[src/rtl/ether_pkg.sv]
// Purpose: shared constants, state encoding and frame-check helper for the ether_on serial
//          command frame receiver.
// Contents: frame length, required header/separator/trailer values, field bit offsets,
//           error codes, receiver FSM state type, frame_check() priority checker.
package ether_pkg;

  localparam int unsigned SEQ_LEN     = 58;
  localparam int unsigned TIMEOUT_CYC = 4096;

  localparam logic [16:0] HDR_VAL = 17'h03000;
  localparam logic [1:0]  SEP_VAL = 2'b11;
  localparam logic [4:0]  TRL_VAL = 5'b11000;

  // Frame bit offsets, frame bit 57 is first on the line.
  localparam int unsigned HDR_MSB  = 57;
  localparam int unsigned HDR_LSB  = 41;
  localparam int unsigned SEP1_MSB = 40;
  localparam int unsigned SEP1_LSB = 39;
  localparam int unsigned FA_MSB   = 38;
  localparam int unsigned FA_LSB   = 23;
  localparam int unsigned SEP2_MSB = 22;
  localparam int unsigned SEP2_LSB = 21;
  localparam int unsigned FB_MSB   = 20;
  localparam int unsigned FB_LSB   = 5;
  localparam int unsigned TRL_MSB  = 4;
  localparam int unsigned TRL_LSB  = 0;

  localparam logic [2:0] ERR_NONE = 3'd0;
  localparam logic [2:0] ERR_HDR  = 3'd1;
  localparam logic [2:0] ERR_SEP  = 3'd2;
  localparam logic [2:0] ERR_TRL  = 3'd3;
  localparam logic [2:0] ERR_TMO  = 3'd4;

  typedef enum logic [1:0] {
    StIdle  = 2'd0,
    StArmed = 2'd1,
    StShift = 2'd2,
    StCheck = 2'd3
  } rx_state_e;

  // Returns the first failing check in priority order, or ERR_NONE for a good frame.
  function automatic logic [2:0] frame_check(input logic [SEQ_LEN-1:0] frame);
    if (frame[HDR_MSB:HDR_LSB] != HDR_VAL) begin
      return ERR_HDR;
    end
    if ((frame[SEP1_MSB:SEP1_LSB] != SEP_VAL) || (frame[SEP2_MSB:SEP2_LSB] != SEP_VAL)) begin
      return ERR_SEP;
    end
    if (frame[TRL_MSB:TRL_LSB] != TRL_VAL) begin
      return ERR_TRL;
    end
    return ERR_NONE;
  endfunction

endpackage

[src/rtl/ether_sync_edge.sv]
// Purpose: bring an asynchronous level into the clk_in domain through two flops and flag
//          its 0->1 transitions.
// Ports: clk_in, reset_in (async, active-low), async_in (raw level),
//        rise_out (one-cycle pulse on each synchronized rising edge).
module ether_sync_edge (
  input  logic clk_in,
  input  logic reset_in,
  input  logic async_in,
  output logic rise_out
);

  logic r_meta;
  logic r_sync;
  logic r_prev;

  always_ff @(posedge clk_in or negedge reset_in) begin
    if (!reset_in) begin
      r_meta <= 1'b0;
      r_sync <= 1'b0;
      r_prev <= 1'b0;
    end else begin
      r_meta <= async_in;
      r_sync <= r_meta;
      r_prev <= r_sync;
    end
  end

  assign rise_out = r_sync & ~r_prev;

endmodule

[src/rtl/ether_frame_rx.sv]
// Purpose: receive 58-bit serial command frames from the ether_on generator, check framing
//          and extract the two 16-bit payload fields.
// Ports: clk_in/reset_in (async, active-low); sclk_in/sdata_in serial line (async);
//        rx_enable_in abort/hold; frame_valid_out/frame_err_out one-cycle pulses;
//        field_a_out/field_b_out payload; err_code_out last error; busy_out in SHIFT/CHECK;
//        frame_cnt_out good-frame count.
module ether_frame_rx
  import ether_pkg::*;
(
  input  logic        clk_in,
  input  logic        reset_in,
  input  logic        sclk_in,
  input  logic        sdata_in,
  input  logic        rx_enable_in,
  output logic        frame_valid_out,
  output logic [15:0] field_a_out,
  output logic [15:0] field_b_out,
  output logic        frame_err_out,
  output logic [2:0]  err_code_out,
  output logic        busy_out,
  output logic [15:0] frame_cnt_out
);

  localparam logic [12:0] TMO_LAST = 13'(TIMEOUT_CYC - 1);
  localparam logic [5:0]  LAST_BIT = 6'(SEQ_LEN - 1);

  logic w_sample;
  logic r_sd_meta;
  logic r_sd_sync;

  rx_state_e          r_state, w_state_d;
  logic [SEQ_LEN-1:0] r_shreg, w_shreg_d;
  logic [5:0]         r_bit_cnt, w_bit_cnt_d;
  logic [12:0]        r_tmo, w_tmo_d;
  logic               r_valid, w_valid_d;
  logic               r_err, w_err_d;
  logic [2:0]         r_code, w_code_d;
  logic [15:0]        r_fa, w_fa_d;
  logic [15:0]        r_fb, w_fb_d;
  logic [15:0]        r_cnt, w_cnt_d;
  logic [2:0]         w_chk;

  ether_sync_edge u_sclk_sync (
    .clk_in   (clk_in),
    .reset_in (reset_in),
    .async_in (sclk_in),
    .rise_out (w_sample)
  );

  // Same two-flop depth as the sclk path, so data lines up with the sample event.
  always_ff @(posedge clk_in or negedge reset_in) begin
    if (!reset_in) begin
      r_sd_meta <= 1'b0;
      r_sd_sync <= 1'b0;
    end else begin
      r_sd_meta <= sdata_in;
      r_sd_sync <= r_sd_meta;
    end
  end

  assign w_chk = frame_check(r_shreg);

  always_comb begin
    w_state_d   = r_state;
    w_shreg_d   = r_shreg;
    w_bit_cnt_d = r_bit_cnt;
    w_tmo_d     = r_tmo;
    w_valid_d   = 1'b0;
    w_err_d     = 1'b0;
    w_code_d    = r_code;
    w_fa_d      = r_fa;
    w_fb_d      = r_fb;
    w_cnt_d     = r_cnt;
    if (!rx_enable_in) begin
      // Abort overrides sample and timeout events.
      w_state_d   = StIdle;
      w_shreg_d   = '0;
      w_bit_cnt_d = '0;
      w_tmo_d     = '0;
    end else begin
      unique case (r_state)
        StIdle: begin
          if (w_sample && r_sd_sync) w_state_d = StArmed;
        end
        StArmed: begin
          // The start bit is frame bit 57 (header MSB, always 0).
          if (w_sample && !r_sd_sync) begin
            w_state_d   = StShift;
            w_shreg_d   = '0;
            w_bit_cnt_d = 6'd1;
            w_tmo_d     = '0;
          end
        end
        StShift: begin
          if (r_tmo == TMO_LAST) begin
            // Timeout wins over a coincident sample.
            w_state_d   = StIdle;
            w_err_d     = 1'b1;
            w_code_d    = ERR_TMO;
            w_shreg_d   = '0;
            w_bit_cnt_d = '0;
            w_tmo_d     = '0;
          end else if (w_sample) begin
            w_shreg_d   = {r_shreg[SEQ_LEN-2:0], r_sd_sync};
            w_bit_cnt_d = r_bit_cnt + 6'd1;
            w_tmo_d     = '0;
            if (r_bit_cnt == LAST_BIT) w_state_d = StCheck;
          end else begin
            w_tmo_d = r_tmo + 13'd1;
          end
        end
        StCheck: begin
          w_state_d   = StIdle;
          w_bit_cnt_d = '0;
          w_tmo_d     = '0;
          if (w_chk == ERR_NONE) begin
            w_valid_d = 1'b1;
            w_fa_d    = r_shreg[FA_MSB:FA_LSB];
            w_fb_d    = r_shreg[FB_MSB:FB_LSB];
            w_cnt_d   = r_cnt + 16'd1;
          end else begin
            w_err_d  = 1'b1;
            w_code_d = w_chk;
          end
        end
        default: w_state_d = StIdle;
      endcase
    end
  end

  always_ff @(posedge clk_in or negedge reset_in) begin
    if (!reset_in) begin
      r_state   <= StIdle;
      r_shreg   <= '0;
      r_bit_cnt <= '0;
      r_tmo     <= '0;
      r_valid   <= 1'b0;
      r_err     <= 1'b0;
      r_code    <= ERR_NONE;
      r_fa      <= '0;
      r_fb      <= '0;
      r_cnt     <= '0;
    end else begin
      r_state   <= w_state_d;
      r_shreg   <= w_shreg_d;
      r_bit_cnt <= w_bit_cnt_d;
      r_tmo     <= w_tmo_d;
      r_valid   <= w_valid_d;
      r_err     <= w_err_d;
      r_code    <= w_code_d;
      r_fa      <= w_fa_d;
      r_fb      <= w_fb_d;
      r_cnt     <= w_cnt_d;
    end
  end

  assign frame_valid_out = r_valid;
  assign frame_err_out   = r_err;
  assign err_code_out    = r_code;
  assign field_a_out     = r_fa;
  assign field_b_out     = r_fb;
  assign frame_cnt_out   = r_cnt;
  assign busy_out        = (r_state == StShift) || (r_state == StCheck);

endmodule

[config.mk]
export PLATFORM = asap7
export DESIGN_NAME = ether_frame_rx
export DESIGN_NICKNAME = d
export VERILOG_FILES = /design/src/rtl/ether_pkg.sv /design/src/rtl/ether_sync_edge.sv /design/src/rtl/ether_frame_rx.sv
export SDC_FILE = /design/constraint.sdc
export NUM_CORES = 1
export LEC_CHECK = 0
export BUFFER_PORTS_ARGS = -buffer_cell BUFx2_ASAP7_75t_R
export CAP_MARGIN = 10
export CORE_UTILIZATION = 39
export CORNER = TC
export CTS_CLUSTER_DIAMETER = 30
export CTS_CLUSTER_SIZE = 20
export DETAILED_ROUTE_END_ITERATION = 10
export PLACE_DENSITY_LB_ADDON = 0.15
export SYNTH_ARGS = -nofsm -noshare
export SYNTH_HDL_FRONTEND = slang
export SYNTH_SLANG_ARGS = --single-unit
[constraint.sdc]
# times in ps, capacitances in fF
create_clock -name clk_in -period 880 [get_ports clk_in]
set_clock_uncertainty 15 [all_clocks]
set_input_delay 176 -clock clk_in [delete_from_list [all_inputs] [get_ports clk_in]]
set_output_delay 176 -clock clk_in [all_outputs]
set_load 2 [all_outputs]
-- Word level (Yosys, flattened, before mapping)
Index checks and enable logic that the tools add are counted.
- input bits: 5
- output and inout port bits: 54
- register bits after elaboration: 137
- word-level logic and storage cells: 95
- reduce and logical (&&, ||, !) cells: 14
- muxes and demuxes: 44
- add/subtract/negate cells: 3
- equality and inequality tests: 17
- bitwise gates (word level): 2
- operators with widths (kind ; number):
    58-bit two-way mux ; 4
    58-bit one-hot mux with 2 select lines ; 1
    13-bit two-way mux ; 4
    13-bit one-hot mux with 3 select lines ; 1
    3-bit two-way mux ; 8
    6-bit two-way mux ; 4
    6-bit one-hot mux with 3 select lines ; 1
    17-bit by 14-bit != test with 1-bit output, second input constant ; 1
    16-bit by 1-bit adder with 16-bit output, second input constant ; 1
    13-bit by 1-bit adder with 13-bit output, second input constant ; 1
    13-bit by 12-bit equality test with 1-bit output, second input constant ; 1
    1-bit two-way mux ; 12
    2-bit two-way mux ; 6
    3-bit AND reduction ; 3
    2-bit != test, second input constant ; 4
    4-bit != test, second input constant ; 2
    2-bit one-hot mux with 4 select lines ; 1
    4-bit AND reduction ; 2
    6-bit by 1-bit adder with 6-bit output, second input constant ; 1
    6-bit equality test, second input constant ; 1
    3-bit != test, second input constant ; 2
    3-bit one-hot mux with 2 select lines ; 1
    5-bit != test, second input constant ; 1
    2-bit equality test, second input constant ; 2
    13 further kinds ; 15

-- Longest topological paths before layout
- depth after elaboration: 13
- depth in mapped cells: 9

-- Cells and area by module
From an unflattened synthesis, not the netlist that was laid out.
- cells, all modules: 512
- area, all modules: 88.428 µm²
- by module, submodules not included (module ; area each (µm²) ; seq. area each (µm²) ; cells an instance ; instances):
    ether_frame_rx ; 86.970 ; 50.797 ; 505 ; 1
    ether_sync_edge ; 1.458 ; 1.137 ; 7 ; 1

-- Worst setup path before layout
OpenSTA, ideal clock, no wires.
- path type: input port to flip-flop
- start: input rx_enable_in
- end: register r_shreg[11]
- cell stages on the path: 9
- data arrival time: 412.5 ps
- buffers on the path: 4
- slack: 423.9 ps
- cells stage by stage: BUFx2 AND2x2 OA211x2 BUFx3 AO22x2 BUFx3 BUFx6f OR3x1 OAI21x1
- word-level cells in the longest chain between the ends: 2
- elaborated cells on any way between the ends: 5
- those cells by class: 3 x eq/ne; 1 x mux; 1 x reduce/logical
- ends and longest elaborated chain (element ; line ; RTL):
    from (decl) ; ether_frame_rx.sv:14 ; input logic rx_enable_in,
    4-bit != test (no source line), or another cell as far along ; - ;
    3-bit AND reduction (no source line) ; - ;
    to (signal assigned) ; ether_frame_rx.sv:145 ; r_shreg <= w_shreg_d;
    to (decl) ; ether_frame_rx.sv:32 ; logic [SEQ_LEN-1:0] r_shreg, w_shreg_d;
Parallel ways exist; a longest one is shown, timed or not.
A chain may end at the register's enable or synchronous reset.

-- Final worst setup path
- start: register r_shreg[46]
- end: register r_cnt[3] (netlist: frame_cnt_out[3])
- word-level cells in the longest chain between the ends: 5
- ends and longest elaborated chain (element ; line ; RTL):
    17-bit by 14-bit != test with 1-bit output ; ether_pkg.sv:43 ; if (frame[HDR_MSB:HDR_LSB] != HDR_VAL) begin
    1-bit two-way mux ; ether_pkg.sv:43 ;
    3-bit two-way mux ; ether_pkg.sv:46 ; if ((frame[SEP1_MSB:SEP1_LSB] != SEP_VAL) || (frame[SEP2_MSB:SEP2_LSB] != SEP_VAL)) begin
    3-bit zero test ; ether_frame_rx.sv:116 ; if (w_chk == ERR_NONE) begin
    3-bit AND reduction (no source line) ; - ;
    to (signal assigned) ; ether_frame_rx.sv:153 ; r_cnt <= w_cnt_d;
    to (decl) ; ether_frame_rx.sv:40 ; logic [15:0] r_cnt, w_cnt_d;
No other way between the ends.

==> metrics.md <==
| Metric | Value |
|---|---|
| Status | finished clean |
| Post-synth cell types | 31 |
| DR DRC count | 0 |
| Area grow syn2layout | 17.6% |
| Worst r2r path cells | 6 |
| DRT iter0 DRCs | 142 |
| Final worst path period share | 54.9% |
| Number of global-route vias before repair | 5638 |
| PD cells | 3240 nW/µm² |
| Reg2Reg Setup Slack | ~400 ps |
| Pre-CTS setup slack | 355 ps |
| First-pass GRT wire length | 2.67 mm |
| Post-CTS Setup Bufs | 0 |
| Wire per inst | 1.78 µm |
| Int Pwr | 0.000243 W |
| Max IR drop VDD | approximately 0.0011 V |
| N_diodes | 0 |
| Final setup fails | 0 |
| Number of stages on the worst setup path | 6 |
| Post-synthesis sequential area ratio | around 56% |
| Clock power share | ~52% |
| Max cap viols | 0 |
| Post-synthesis cell area | slightly above 90 µm² |
| Instance area after placement | 104 µm² |
| CP most frequent cell | AND5x1 |
| CTS clk-pin slew, worst paths | 14 ps |
| Drt total wl | 1.59 mm |
| Buffers on Ports | 58 |
| Setup TNS | 0 ps |
| Main synth FF type | DFFASRHQNx1 |
| Worst slew pin tran | 253 ps |
| Die width | 17.5 µm |
| Fmax | 2070 MHz |
| Crit path capture type | flip-flop |
| Worst slew margin | 21.0% |
| Largest area contributor in the netlist | DFFASRHQNx1 |
| CTS max path bufs | 2 |
| Critical Path Max Stage Delay | 142 ps |
| Worst path bufs/invs | 1 |
| Die footprint | 305 µm² |
| Register Area | 51.9 µm² |
| Share of layout cells above drive strength 1 | roughly 23% |
| Num ports | 59 |
| Hold-fix buffer count after cts | 0 |
| GRT Total Usage | 6.65% |
| Clock Sinks | 137 |
| TritonCTS buffer count | 17 |
| Critical Path AT | between 500 and 600 ps |
| Slowest cell on crit path | AND5x1 |
| FFs w/ async S/R, synth | 100% |
| Die Y | approximately 17 µm |
| Reg-to-reg startpoint | r_shreg[46] |
| Initial core utilization | 40.0% |
| Remaining Overflow, GRT | 0 |
| Reg2reg end | frame_cnt_out[3] |
| Worst setup startpoint | r_shreg[46] |
| Slew Limit Fails | 0 |
| Synth Register Bits | 137 |
| Floorplan Core Area | 233 µm² |
| Min Clock Period, post-route | between 400 and 500 ps |
| CTS Root Cell | BUFx4 |
| PostCTS Resize Cnt | 0 |
| Total via count in the routed design | 5838 |
| CP max FO | 40 |
| Mean Syn Cell Area | 0.160 µm² |
| Multi-input gate area | 35.3 µm² |
| Top cells by area, synth | DFFASRHQNx1, OAI21x1, OR3x1 |
| Largest net degree at the start of global routing | 73 |
| Post-synthesis cell count | 581 |
| Combinational Power Share | 13.5% |
| 1st-pass router iterations | 3 |
| Final Hold Viols | 0 |
| Worst skew pair latency | 84 ps |
| Crit path to | frame_cnt_out[3] |
| H-tree depth | 4 |
| Class of the most critical setup path | flip-flop to flip-flop |
| Cell family with most CP delay | simple AND/OR/NAND/NOR gates |
| WHS | 32.5 ps |
| Pleak | 81.2 nW |
| Final ANT Viol Nets | 0 |
| Post-route cell area | approximately 110 µm² |
| HP Class | flip-flop to flip-flop |
| Final worst setup slack | between 300 and 400 ps |
| Setup repair after global routing missed its margin | false |
| Fillers | between 1k and 1.5k |
| CTS tree | built |
| Post-synth top area share | 55.7% |
| Startpoint Class | flip-flop |
| Std cell rows | 56 |
| GPL Wtd Cong | 0.527 |
| Reg power frac | 34.6% |
| Psw | 0.000112 W |
| Core Util, Final | 47.1% |
| Most frequent cells after synthesis | DFFASRHQNx1, INVx1, OR3x1 |
| Switching part of the total | 31.5% |
| Worst EP required | around 930 ps |
| Cell chain of the critical path | AND4x1 > AND5x1 > AND5x1 > BUFx6f > AND3x1 > XNOR2x2 |
| Final nets | 773 |
| Placed wire-length estimate | 1.07 mm |
| Yosys warning count | 1 |
| Cell with the most instances after synthesis | DFFASRHQNx1 |
| Avg Vias per Cell | between 6 and 7 |
==> area by class of cell <==
cell class	instances	area share, %
sequential	137	47.4
inverter	72	2.87
multi-input combinational	340	32.2
clock inverter	4	0.306
tie	137	5.47
clock buffer	27	4.47
tap	112	2.98
timing repair buffer	63	4.34
==> layer usage <==
metal | track usage (%) | up-vias | routed length (µm) | share of wire, %
M4 | 2.40 | 41 | 117 | 7.4
M1 | - | 2187 | - | -
M2 | 15.8 | 3369 | 656 | 41
M6 | 0 | 0 | 0 | 0
M3 | 12.9 | 241 | 782 | 49
M7 | 0 | - | 0 | 0
M5 | 1.70 | 0 | 33 | 2.1
==> worst min path at each step <==
stage,start,to,depth (start not counted),slack [ps]
6_report,u_sclk_sync.r_meta,u_sclk_sync.r_sync,1,33
3_5_place_dp,u_sclk_sync.r_meta,u_sclk_sync.r_sync,1,34
4_1_cts,u_sclk_sync.r_meta,u_sclk_sync.r_sync,1,33
3_3_place_gp,r_sd_meta,r_sd_sync,1,33
2_1_floorplan,r_sd_meta,r_sd_sync,1,32
5_1_grt,u_sclk_sync.r_meta,u_sclk_sync.r_sync,1,35
==> cells in the final DEF, fill, tap and decap left out, types with 12 or more instances in the layout <==
| cell type | n |
|---|---|
| DFFASRHQNx1 | 137 |
| TIEHIx1 | 137 |
| INVx1 | 72 |
| OR3x1 | 71 |
| OAI21x1 | 68 |
| BUFx2 | 60 |
| NAND2x1 | 43 |
| OA21x2 | 40 |
| BUFx10 | 19 |
| AND4x1 | 15 |
| AND3x1 | 13 |
| NOR2x1 | 12 |
| XNOR2x2 | 12 |
==> registers in the layout (all words and copies together) (netlist names) <==
| name | flops |
|---|---|
| frame_valid_out | 1 |
| field_a_out | 16 |
| frame_err_out | 1 |
| r_shreg | 58 |
| r_bit_cnt | 6 |
| u_sclk_sync.r_prev | 1 |
| r_tmo | 13 |
| u_sclk_sync.r_meta | 1 |
| field_b_out | 16 |
| u_sclk_sync.r_sync | 1 |
| r_state | 2 |
| frame_cnt_out | 16 |
| err_code_out | 3 |
| r_sd_meta | 1 |
| r_sd_sync | 1 |
==> cells by family after synthesis <==
group                     Yosys count  share of synthesized area [%]
and+or+nand+nor                   188                           18.5
DFF                               137                           55.7
AOI/OAI and AO/OA                 135                           16.4
buffers and inverters             103                           6.40
xor gates and xnor gates           17                           2.93
other                               1                         0.0469
==> power groups by stage <==
stage               clock, W  combinational (W)  sequential, W
floorplan                  0          0.0000455       0.000123
global placement           0          0.0000477       0.000126
detailed placement         0          0.0000480       0.000126
CTS                 0.000187          0.0000482       0.000123
global route        0.000194          0.0000512       0.000123
finish              0.000184          0.0000480       0.000123
==> per-stage QoR <==
| stage | power [W] | std cells |
|---|---|---|
| after CTS | 0.000359 | 892 |
| after floorplan | 0.000168 | 717 |
| after global routing | 0.000368 | 892 |
| after detailed placement | 0.000174 | 861 |
| final | 0.000355 | 892 |
| after global placement | 0.000173 | 861 |
Note: power is estimated with default switching activity, not from simulation.
